## config.mk

```make
export PLATFORM = asap7
export DESIGN_NAME = mult16_seq
export DESIGN_NICKNAME = d
export VERILOG_FILES = /design/src/rtl/mult16_seq.sv
export SDC_FILE = /design/constraint.sdc
export NUM_CORES = 1
export LEC_CHECK = 0
export ABC_AREA = 1
export ABC_CLOCK_PERIOD_IN_PS = 2140
export BUFFER_PORTS_ARGS = -buffer_cell BUFx4_ASAP7_75t_R
export CAP_MARGIN = 20
export CELL_PAD_IN_SITES_DETAIL_PLACEMENT = 1
export CELL_PAD_IN_SITES_GLOBAL_PLACEMENT = 1
export CORE_AREA = 1 1 19.8 24.7
export CORNER = BC
export CTS_CLUSTER_DIAMETER = 5
export DETAILED_ROUTE_END_ITERATION = 8
export DIE_AREA = 0 0 20.8 25.7
export PLACE_DENSITY_LB_ADDON = 0.1
export SLEW_MARGIN = 0
export SYNTH_ARGS = -nofsm -noshare
export SYNTH_HDL_FRONTEND = slang
export SYNTH_SLANG_ARGS = --single-unit
```

## constraint.sdc

```tcl
# times in ps, capacitances in fF
create_clock -name clk -period 2140 [get_ports clk]
set_input_delay 0 -clock clk [delete_from_list [all_inputs] [get_ports clk]]
set_output_delay 0 -clock clk [all_outputs]
set_load 2 [all_outputs]
```

## src/rtl/mult16_seq.sv

```systemverilog
// Sequential 16x16 unsigned multiplier: one shared 8x8 carry-save multiplier
// is stepped over the four byte cross-products, accumulating into 32 bits.

module mult (
    input  logic [7:0]  a_i,
    input  logic [7:0]  b_i,
    output logic [15:0] p_o
);
    logic [15:0] s, c, pp, s_n;

    // Carry-save reduction of the eight partial products, one resolving add at the end.
    always_comb begin
        s   = '0;
        c   = '0;
        pp  = '0;
        s_n = '0;
        for (int i = 0; i < 8; i++) begin
            pp  = {8'b0, a_i & {8{b_i[i]}}} << i;
            s_n = s ^ c ^ pp;
            c   = ((s & c) | (s & pp) | (c & pp)) << 1;
            s   = s_n;
        end
        p_o = s + c;
    end
endmodule

module mult16_seq #(
    parameter bit SKIP_ZERO = 1'b1
) (
    input  logic        clk,
    input  logic        reset,
    input  logic        in_valid,
    output logic        in_ready,
    input  logic [15:0] a,
    input  logic [15:0] b,
    output logic        out_valid,
    input  logic        out_ready,
    output logic [31:0] result,
    output logic        busy
);
    typedef enum logic [1:0] {IDLE, MUL, DONE} state_t;

    state_t      state_q, state_d;
    logic [15:0] a_q, a_d, b_q, b_d;
    logic [31:0] acc_q, acc_d;
    logic [1:0]  step_q, step_d;

    logic [7:0]  m_a, m_b;
    logic [15:0] m_p;
    logic [31:0] term;
    logic        accept, zero_op;

    assign accept  = in_valid && (state_q == IDLE);
    assign zero_op = (a == 16'd0) || (b == 16'd0);

    mult u_mult (
        .a_i (m_a),
        .b_i (m_b),
        .p_o (m_p)
    );

    // Byte select and weight for the current step.
    always_comb begin
        m_a  = a_q[7:0];
        m_b  = b_q[7:0];
        term = {16'b0, m_p};
        case (step_q)
            2'd1: begin
                m_a  = a_q[15:8];
                term = {8'b0, m_p, 8'b0};
            end
            2'd2: begin
                m_b  = b_q[15:8];
                term = {8'b0, m_p, 8'b0};
            end
            2'd3: begin
                m_a  = a_q[15:8];
                m_b  = b_q[15:8];
                term = {m_p, 16'b0};
            end
            default: ;
        endcase
    end

    always_ff @(posedge clk or posedge reset) begin
        if (reset) begin
            state_q <= IDLE;
            a_q     <= '0;
            b_q     <= '0;
            acc_q   <= '0;
            step_q  <= '0;
        end else begin
            state_q <= state_d;
            a_q     <= a_d;
            b_q     <= b_d;
            acc_q   <= acc_d;
            step_q  <= step_d;
        end
    end

    always_comb begin
        state_d = state_q;
        case (state_q)
            IDLE: if (accept) state_d = (SKIP_ZERO && zero_op) ? DONE : MUL;
            MUL:  if (step_q == 2'd3) state_d = DONE;
            DONE: if (out_ready) state_d = IDLE;
            default: state_d = IDLE;
        endcase
    end

    always_comb begin
        a_d    = a_q;
        b_d    = b_q;
        acc_d  = acc_q;
        step_d = step_q;
        if (accept) begin
            a_d    = a;
            b_d    = b;
            acc_d  = '0;
            step_d = '0;
        end else if (state_q == MUL) begin
            acc_d  = acc_q + term;
            step_d = step_q + 2'd1;
        end
    end

    always_comb begin
        in_ready  = (state_q == IDLE);
        out_valid = (state_q == DONE);
        busy      = (state_q != IDLE);
        result    = acc_q;
    end
endmodule
```

## asap7_excerpts/config.mk

```make
# From asap7/config.mk (excerpt)
# A value set with ?= is a default, which the design's own settings replace.
export DONT_USE_CELLS          = *x1p*_ASAP7* *xp*_ASAP7*
export DONT_USE_CELLS          += SDF* ICG*
export IO_PLACER_H             ?= M4
export IO_PLACER_V             ?= M5
export PLACE_DENSITY ?= 0.60
export MIN_ROUTING_LAYER       ?= M2
export MIN_CLK_ROUTING_LAYER   ?= M4
export MAX_ROUTING_LAYER       ?= M7
```

## asap7_excerpts/tech.lef

```lef
# From asap7/lef/asap7_tech_1x_201209.lef (excerpt)
LAYER M2
  TYPE ROUTING ;
  DIRECTION HORIZONTAL ;
  WIDTH 0.018 ;
  PITCH 0.045 0.036 ;
END M2
LAYER M3
  TYPE ROUTING ;
  DIRECTION VERTICAL ;
  PITCH 0.036 ;
  WIDTH 0.018 ;
END M3
LAYER M4
  TYPE ROUTING ;
  DIRECTION HORIZONTAL ;
  PITCH 0.048 ;
  WIDTH 0.024 ;
END M4
LAYER M5
  TYPE ROUTING ;
  DIRECTION VERTICAL ;
  PITCH 0.048 ;
  WIDTH 0.024 ;
END M5
LAYER M6
  TYPE ROUTING ;
  DIRECTION HORIZONTAL ;
  PITCH 0.064 ;
  WIDTH 0.032 ;
END M6
LAYER M7
  TYPE ROUTING ;
  DIRECTION VERTICAL ;
  PITCH 0.064 ;
  WIDTH 0.032 ;
  TYPE ROUTING ;
  DIRECTION VERTICAL ;
END M7
# From asap7/lef/asap7sc7p5t_28_R_1x_220121a.lef (excerpt)
SITE asap7sc7p5t
  CLASS CORE ;
  SIZE 0.054 BY 0.270 ;
END asap7sc7p5t
```

## asap7_excerpts/setRC.tcl

```tcl
# From asap7/setRC.tcl (excerpt)
# kohm/um and fF/um, for estimates until the routed wires are extracted.
set_layer_rc -layer M2 -resistance 4.62311E-02 -capacitance 1.84542E-01
set_layer_rc -layer M3 -resistance 3.63251E-02 -capacitance 1.53955E-01
set_layer_rc -layer M4 -resistance 2.03083E-02 -capacitance 1.89434E-01
set_layer_rc -layer M5 -resistance 1.93005E-02 -capacitance 1.71593E-01
set_layer_rc -layer M6 -resistance 1.18619E-02 -capacitance 1.76146E-01
set_layer_rc -layer M7 -resistance 1.25311E-02 -capacitance 1.47030E-01
set_wire_rc -signal -resistance 3.23151E-02 -capacitance 1.73323E-01
set_wire_rc -clock -resistance 5.13971E-02 -capacitance 1.44549E-01
```

## asap7_excerpts/cells.lib

```liberty
/* An excerpt, not the whole library; the values are those that the flow read. It holds, for a
   selection of cell families, the type with the most instances after synthesis. It also covers part
   of the worst setup path after synthesis. Some of that path's arcs have their delay table, with
   only the index points near the path's slews and loads. Where several tables fit an arc's edges,
   the slowest sets its delay; tables that set no delay on this path are left out. Units and nominal
   conditions, the same in each file, are given once. Everything else is left out. */
/* asap7/lib/NLDM/asap7sc7p5t_AO_RVT_FF_nldm_211120.lib.gz */
library (asap7sc7p5t_AO_RVT_FF_nldm_211120) {
  delay_model : table_lookup;
  capacitive_load_unit (1,ff);
  leakage_power_unit : "1pW";
  time_unit : "1ps";
  voltage_unit : "1V";
  nom_temperature : 0;
  nom_voltage : 0.77;
  operating_conditions (PVT_0P77V_0C) {
    process : 1;
    temperature : 0;
    voltage : 0.77;
  }
  lu_table_template (delay_template_7x7_x1) {
    variable_1 : input_net_transition;
    variable_2 : total_output_net_capacitance;
  }
  cell (AO32x1_ASAP7_75t_R) {
    area : 0.11664;
    pin (Y) {
      direction : output;
      function : "(A1 * A2 * A3) + (B1 * B2)";
      timing () {
        related_pin : "A3";
        timing_sense : positive_unate;
        timing_type : combinational;
        when : "(A1 * A2 * B1 * !B2)";
        cell_fall (delay_template_7x7_x1) {
          index_1 ("20, 40");
          index_2 ("0.72, 1.44, 2.88, 5.76");
          values ( \
            "25.3954, 27.8719, 31.988, 39.2396", \
            "29.5732, 32.0633, 36.2529, 43.5279" \
          );
        }
      }
    }
    pin (A1) {
      direction : input;
      capacitance : 0.555933;
    }
    pin (A2) {
      direction : input;
      capacitance : 0.469737;
    }
    pin (A3) {
      direction : input;
      capacitance : 0.517448;
    }
    pin (B1) {
      direction : input;
      capacitance : 0.485909;
    }
    pin (B2) {
      direction : input;
      capacitance : 0.443089;
    }
  }
}
/* asap7/lib/NLDM/asap7sc7p5t_INVBUF_RVT_FF_nldm_220122.lib.gz */
library (asap7sc7p5t_INVBUF_RVT_FF_nldm_211120) {
  cell (INVx1_ASAP7_75t_R) {
    area : 0.04374;
    leakage_power () {
      value : 32.6162;
    }
    pin (Y) {
      direction : output;
      function : "!A";
    }
    pin (A) {
      direction : input;
      capacitance : 0.683716;
    }
  }
}
/* asap7/lib/NLDM/asap7sc7p5t_OA_RVT_FF_nldm_211120.lib.gz */
library (asap7sc7p5t_OA_RVT_FF_nldm_211120) {
  lu_table_template (delay_template_7x7_x1) {
    variable_1 : input_net_transition;
    variable_2 : total_output_net_capacitance;
  }
  cell (OAI21x1_ASAP7_75t_R) {
    area : 0.11664;
    pin (Y) {
      direction : output;
      function : "(!A1 * !A2) + (!B)";
      timing () {
        related_pin : "A1";
        timing_sense : negative_unate;
        timing_type : combinational;
        cell_rise (delay_template_7x7_x1) {
          index_1 ("5, 10, 20");
          index_2 ("0.72, 1.44");
          values ( \
            "7.6241, 9.54004", \
            "9.12952, 11.0154", \
            "11.6419, 13.9745" \
          );
        }
      }
    }
    pin (A1) {
      direction : input;
      capacitance : 1.23921;
    }
    pin (A2) {
      direction : input;
      capacitance : 1.07892;
    }
    pin (B) {
      direction : input;
      capacitance : 1.37889;
    }
  }
}
/* asap7/lib/NLDM/asap7sc7p5t_SIMPLE_RVT_FF_nldm_211120.lib.gz */
library (asap7sc7p5t_SIMPLE_RVT_FF_nldm_250407) {
  lu_table_template (delay_template_7x7) {
    variable_1 : input_net_transition;
    variable_2 : total_output_net_capacitance;
  }
  cell (FAx1_ASAP7_75t_R) {
    area : 0.20412;
    pin (CON) {
      direction : output;
      function : "(!A * !B) + (!A * !CI) + (!B * !CI)";
    }
    pin (SN) {
      direction : output;
      function : "(A * B * !CI) + (A * !B * CI) + (!A * B * CI) + (!A * !B * !CI)";
      timing () {
        related_pin : "CON";
        timing_sense : negative_unate;
        timing_type : combinational_fall;
        when : "(A * B * !CI)";
        cell_fall (delay_template_7x7) {
          index_1 ("40, 80");
          index_2 ("0.72, 1.44");
          values ( \
            "13.8285, 17.8343", \
            "17.2182, 22.5335" \
          );
        }
      }
    }
    pin (A) {
      direction : input;
      capacitance : 2.04328;
    }
    pin (B) {
      direction : input;
      capacitance : 2.24198;
    }
    pin (CI) {
      direction : input;
      capacitance : 1.65129;
    }
  }
  cell (NAND2x1_ASAP7_75t_R) {
    area : 0.08748;
    cell_leakage_power : 73.0228;
    leakage_power () {
      value : 73.0228;
    }
    pin (Y) {
      direction : output;
      function : "(!A) + (!B)";
      timing () {
        related_pin : "A";
        timing_sense : negative_unate;
        timing_type : combinational;
        cell_rise (delay_template_7x7) {
          index_1 ("5, 10, 20");
          index_2 ("1.44, 2.88, 5.76");
          values ( \
            "9.7572, 13.6493, 21.2951", \
            "11.4082, 15.3268, 23.0008", \
            "14.6909, 18.764, 26.4519" \
          );
        }
      }
    }
    pin (A) {
      direction : input;
      capacitance : 1.07898;
    }
    pin (B) {
      direction : input;
      capacitance : 1.08055;
    }
  }
  cell (NOR2x1_ASAP7_75t_R) {
    area : 0.08748;
    cell_leakage_power : 45.8729;
    leakage_power () {
      value : 45.8729;
    }
    pin (Y) {
      direction : output;
      function : "(!A * !B)";
    }
    pin (A) {
      direction : input;
      capacitance : 1.08944;
    }
    pin (B) {
      direction : input;
      capacitance : 1.10419;
    }
  }
  cell (XOR2x2_ASAP7_75t_R) {
    area : 0.16038;
    pin (Y) {
      direction : output;
      function : "(A * !B) + (!A * B)";
      timing () {
        related_pin : "A";
        timing_sense : non_unate;
        timing_type : combinational;
        cell_rise (delay_template_7x7) {
          index_1 ("5, 10, 20, 40");
          index_2 ("1.44, 2.88, 5.76");
          values ( \
            "23.4709, 26.0977, 30.5693", \
            "24.9618, 27.5928, 32.0635", \
            "27.5547, 30.1879, 34.6614", \
            "31.3886, 34.001, 38.463" \
          );
        }
      }
    }
    pin (A) {
      direction : input;
      capacitance : 0.995826;
    }
    pin (B) {
      direction : input;
      capacitance : 1.08174;
    }
  }
}
```

======== Word level (Yosys, flattened, before mapping) ========
Cells that the tools add are included.
cells by class
  reductions and logical operators ........ 11
  equality and inequality tests ........... 8
  add/sub/neg operators ................... 3
  bitwise logic cells ..................... 52
  muxes and demuxes ....................... 12
operators with widths
  cell              count
  $or 15x15->15     12
  $and 15x15->15    8
  $xor 16x16->16    6
  $and 8x8->8       8
  $mux 32           2
  $pmux 32 s2       1
  $add 32x32->32    1
  $logic_not 16->1  2
  $and 15x10->15    2
  $and 15x11->15    2
  $and 15x12->15    2
  $and 15x13->15    2
  $and 15x14->15    2
  $add 16x16->16    1
  $mux 8            2
  $xor 16x10->16    1
  $xor 16x11->16    1
  $xor 16x12->16    1
  $xor 16x13->16    1
  $xor 16x14->16    1
  $xor 16x15->16    1
  $mux 2            6
  $and 8x9->9       1
  $xor 8x9->9       1
  other kinds (12)  19
storage, ports and cells
  flip-flop bits (word level) ............. 68
  input port bits ......................... 36
  word-level logic and storage cells ...... 91
  output and inout bits ................... 35

======== Longest topological paths before layout ========
  depth after elaboration ................. 28
  depth in mapped cells ................... 38
  gate-level depth less buffers ........... 37

======== Modules after synthesis ========
From an unflattened synthesis, not the netlist that was laid out.
second synthesis, totals
  cell total of the unflattened synthesis .. 1048
  area total of the unflattened synthesis .. 124.309 um2
modules (own cells, without submodules)
  module      seq. area each (um2)  area each (um2)  times used  cells an instance
  mult16_seq  25.777                95.995           1           803
  mult        0.000                 28.314           1           245

======== Least setup slack after synthesis ========
No wires, ideal clock.
  path kind ............................... register -> register
  start point ............................. register step_q[0]
  end point ............................... register acc_q[24] (netlist: result[24])
  arrival ................................. 729.7 ps
  required time ........................... 2124.9 ps
  stages on the path, launching flop included .. 34
  period minus slack after synthesis ...... 744.7 ps
  setup slack ............................. 1395.3 ps
  buffers on the path ..................... 3
  library setup time ...................... 15.1 ps
  cells stage by stage .................... DFFASRHQNx1 BUFx6f BUFx2 OA21x2 BUFx2 INVx1 AO32x1 NAND2x1 XNOR2x2 FAx1 INVx1 FAx1 INVx1 FAx1 FAx1 FAx1 NOR2x1 FAx1 INVx1 FAx1 OAI21x1 AO21x1 XOR2x2 AOI22x1 XOR2x2 INVx1 NOR2x1 INVx1 NOR2x2 NAND3x1 NAND2x1 AOI21x1 AND2x2 OAI21x1
between the ends
  longest elaborated chain between the ends .. 28
  elaborated cells on any way between the ends .. 65
  classes of those cells .................. 2 x add/sub; 3 x eq/ne; 5 x mux; 52 x bitwise; 3 x reduce/logical
RTL lines
  item                                                     line    source
  start: declaration                                       46      logic [1:0] step_q, step_d;
  start signal: assignment                                 97      step_q <= step_d;
  $eq 2x2->1 / $eq 2x1->1 (equally long branches)          67      case (step_q)
  $reduce_or 2->1 (no line)                                -
  $mux 8                                                   67
  $and 8x8->8                                              18      pp = {8'b0, a_i & {8{b_i[i]}}} << i;
  $xor 8x9->9 / $and 8x9->9 (equally long branches)        19, 20
  $and 15x15->15 / $and 15x10->15 (equally long branches)  20      c = ((s & c) | (s & pp) | (c & pp)) << 1;
  $or 15x15->15 (2 in series)                              20
  $and 15x15->15                                           20
  (+9 left out)                                            -
  $or 15x15->15 (2 in series)                              20
  $and 15x15->15                                           20
  $or 15x15->15 (2 in series)                              20
  $add 16x16->16                                           23      p_o = s + c;
  $pmux 32 s2 (*)                                          67
  $add 32x32->32 (*)                                       122     acc_d = acc_q + term;
  $mux 32 (*)                                              121     end else if (state_q == MUL) begin
  $mux 32 (*)                                              116     if (accept) begin
  end signal: assignment                                   90      acc_q <= '0;
  end signal: assignment                                   96      acc_q <= acc_d;
  end: declaration                                         45      logic [31:0] acc_q, acc_d;
Every way passes the cells marked *; elsewhere a longest branch is shown, timed or not. The select of a mux whose other input is x is not followed.
A chain may end at the register's enable or synchronous reset.

======== Final worst setup path ========
  start point ............................. register step_q[1]
  end point ............................... register acc_q[24] (netlist: result[24])
Same word-level chain as after synthesis.

======== Cells and area after synthesis, for the excerpt's cell types ========
cells by type
  library cell                   count  area of all instances (um2)
  INVx1                          157    6.867
  NOR2x1                         104    9.098
  NAND2x1                        102    8.923
  OAI21x1                        49     5.715
  FAx1                           43     8.777
  XOR2x2                         31     4.972
  AO32x1                         16     1.866
  types not in the excerpt (37)  410    62.781
  total                          912    109.000

======== Cell delays on the worst setup path before layout ========
No wires, ideal clock.
start of the path
  path kind ............................... register -> register
  launch clock arrival .................... 0.0 ps
arcs
  library cell    timing arc  edge in and out  slew at the input (ps)  fanout  output load (fF)  cell delay (ps)
  DFFASRHQNx1     CLK to QN   rise to rise     0.0                     3       4.37              49.8
  BUFx6f          A to Y      rise to rise     35.9                    10      9.79              21.9
  BUFx2           A to Y      rise to rise     13.9                    10      6.40              22.7
  OA21x2          A2 to Y     rise to rise     21.9                    1       0.58              18.2
  BUFx2           A to Y      rise to rise     6.4                     7       6.69              20.9
  INVx1           A to Y      rise to fall     22.7                    4       3.76              17.1
  AO32x1          A3 to Y     fall to fall     22.7                    2       2.17              30.5
  NAND2x1         B to Y      fall to rise     15.6                    1       1.01              10.1
  XNOR2x2         B to Y      rise to fall     11.8                    1       1.65              26.5
  FAx1            CI to CON   fall to rise     9.1                     1       2.24              22.8
  FAx1            CON to SN   rise to fall     41.2                    1       0.68              13.7
  INVx1           A to Y      fall to rise     20.4                    1       1.65              12.3
  (+12 left out)  -           -                -                       -       -                 -
  XOR2x2          A to Y      fall to rise     13.7                    4       3.67              29.8
  AOI22x1         A1 to Y     rise to fall     15.5                    2       2.10              10.8
  XOR2x2          A to Y      fall to rise     24.4                    3       2.68              30.7
  INVx1           A to Y      rise to fall     12.9                    2       2.18              10.4
  NOR2x1          B to Y      fall to rise     13.6                    3       2.99              14.6
  INVx1           A to Y      rise to fall     21.6                    3       3.98              17.4
  NOR2x2          A to Y      fall to rise     23.5                    2       2.51              11.8
  NAND3x1         A to Y      rise to fall     15.3                    2       2.12              10.8
  NAND2x1         A to Y      fall to rise     15.9                    2       2.77              17.1
  AOI21x1         A2 to Y     rise to fall     22.9                    2       1.63              10.8
  AND2x2          A to Y      fall to fall     14.2                    1       1.22              17.5
  OAI21x1         A1 to Y     fall to rise     6.9                     1       0.62              7.9
at the end point
  arrival ................................. 729.7 ps
  required time ........................... 2124.9 ps
  setup slack ............................. 1395.3 ps

==> impl_metrics.tcl <==
set metrics [dict create \
    dieArea_sq_um 535 \
    ys.flop_type "DFFASRHQNx1" \
    nets 1225 \
    insertedDiodeCount 0 \
    ys_types 44 \
    slowest_delay_ps 102 \
    synth_async_sr_flop_share_pct 100 \
    wl_per_cell_um 2.29 \
    worst_pin_slew_ps 177 \
    numCtsBuffers 9 \
    worst-endpoint-arrival_ps 864 \
    cts_tree "built" \
    yosysSeqAreaShare_pct 23.6 \
    max_slew_margin_pct 44.6 \
    whs_path_depth 5 \
    worst_r2r_endpoint "result[24]" \
    ios 71 \
    initial_core_util_pct 24.8 \
    cts_resized 0 \
    grt_pass1_vias 8160 \
    cpMostUsedCell "FAx1" \
    required_ps 2170 \
    ant_nets 0 \
    core_sq_um 440 \
    first_pass_iters 3 \
    path_clk_slew_ps 14 \
    synth.top_cells.by_count "INVx1 (157), NOR2x1 (104), NAND2x1 (102)" \
    critPathSlowestCell "DFFASRHQNx1" \
    place_congestion 0.550 \
    yosysWarnings 1 \
    grt_overflow 0 \
    whs_endpoint "b_q[12]" \
    yosysMostFrequentCell "INVx1" \
    regToRegStartpoint "step_q[1]" \
    drc_errors 0 \
    synth_area_sq_um 109 \
    ff2ff_path_depth 30 \
    vias_per_cell 6.18 \
    max_freq_mhz 1200 \
    synth_area_leaders "DFFASRHQNx1 (24%), NOR2x1 (8.3%), NAND2x1 (8.2%), FAx1 (8.1%), INVx1 (6.3%)" \
    critPathKind "reg -> reg" \
    grtUsageTotal_pct 7.18 \
    status "finished clean" \
    htreeDepth 3 \
    drtIter0Drc 159 \
    finClkSkew_ps 2.89 \
    crit_fanout 20 \
    syn_area_per_cell_sq_um 0.120 \
    grt_pass1_wl_um 4690 \
    min_from "b[12]" \
    routed_wl_um 3030 \
    die_height_um 25.7 \
    clk_latency_ps 44 \
    slew_violations 0 \
    min_period_ps 834 \
    finalCritPeriodShare_pct 39.0 \
    r2r_setup_slack_ps 1306 \
    max_cap_viol_count 0 \
    cts_root_buf "BUFx8" \
    finalSetupTns_ps 0 \
    hold_class "in -> reg" \
    die_w_um 20.8 \
    rows 87 \
    hold_viol 0 \
    setup_viol 0 \
    end_kind "flop" \
    port_buffers 70 \
    yosysTopAreaCell "DFFASRHQNx1" \
    area.growth.synth_to_final_pct 21.4 \
    grt_max_degree 56 \
    clock-sinks 68 \
    dp_hpwl_um 2480 \
    rsz0062_at_grt "false" \
    synth_cells 912 \
    cts_buffer_depth 2 \
    drive_gt1_share_pct 31.6 \
    start_kind "flop" \
    ys_ff_latch 68 \
    vias 8191 \
    yosysTopAreaCellShare_pct 23.6 \
]
## layout by cell type, fill, tap and decap left out, drive strengths merged
cell type  synthesis  layout
AND2              49      49
AND3              29      29
AO21              67      67
AO22               5       5
AO32              16      16
AOI21             44      44
AOI211             2       2
AOI22              5       5
BUF               23     190
DFFASRHQN         68      68
FA                43      43
INV              161     166
MAJ                9       9
NAND2            117     117
NAND3              4       4
NOR2             113     113
NOR3               6       6
OA21              19      19
OA211              1       1
OA22               1       1
OAI21             49      49
OAI22             11      11
OR2               14      14
OR3                1       1
OR4                4       4
OR5                4       4
TIEHI              1      68
XNOR2             12      12
XOR2              34      34
## worst max path at each step
stage | startpoint | endpoint | slack, ps | depth (start not counted)
3_3_place_gp | step_q[1] | result[29] | 1309 | 30
5_1_grt | step_q[1] | result[24] | 1256 | 30
3_5_place_dp | step_q[1] | result[29] | 1300 | 30
2_1_floorplan | step_q[0] | result[24] | 1395 | 33
4_1_cts | step_q[1] | result[29] | 1297 | 30
6_report | step_q[1] | result[24] | 1306 | 30
## cell type report
cell class | count | area, sq um
tie cells | 68 | 2.97
fillers | 2555 | 308
clock inverters | 5 | 0.423
inverters | 161 | 7.16
flip-flops and latches | 68 | 25.8
multi-input cells | 659 | 73.9
repair buffers | 179 | 15.1
clock buffers | 11 | 1.88
well taps | 174 | 5.07
## critical path: cells and delay by family (launching register included)
kind | cells | cell delay (ps)
compound gates | 7 | 171
xor+xnor | 3 | 87
fa+ha+maj | 7 | 247
buf+inv | 5 | 69
flops | 1 | 102
simple gates | 8 | 135
## metrics by stage
step	setup WS [ps]	hold slack, ps	utilization (%)	area [sq um]	cells
after global placement	1309	20.9	27.8	122	1202
final	1306	9.08	30.1	132	1325
after CTS	1297	4.29	30.1	132	1325
after detailed placement	1300	21.0	27.8	122	1202
after global routing	1256	6.68	30.1	132	1325
after floorplan	1395	2.92	-	112	979
## per-layer routing
layer / GRT usage [%] / wire (um) / vias up
M4: 1.22 / 84 / 43
M5: 1.77 / 54 / 0
M6: 0 / 0 / 0
M2: 14.5 / 1150 / 4758
M3: 16.8 / 1750 / 183
M7: 0 / 0 / -
M1: - / - / 3207
## timing repair
action                    4_1_cts  5_1_grt
setup buffers                   0        0
hold endpoints to repair       55        0
hold buffers                  107        0
## state kept, by name, indices dropped and copies added (netlist names)
| register | count |
|---|---|
| result | 32 |
| a_q | 16 |
| b_q | 16 |
| state_q | 2 |
| step_q | 2 |
## logic make-up after synthesis
logic type / Yosys count / synth area share (%)
adder cells (fa/ha/maj): 52 / 9.14
buffers and inverters: 184 / 8.48
XOR/XNOR: 46 / 6.82
AO/OA/AOI/OAI: 220 / 22.2
AND/OR/NAND/NOR: 341 / 29.7
other: 1 / 0.0401
flip-flops: 68 / 23.6
Power is not shown: default switching activity piles up to over one toggle a cycle in this logic, so the estimate is an artifact.
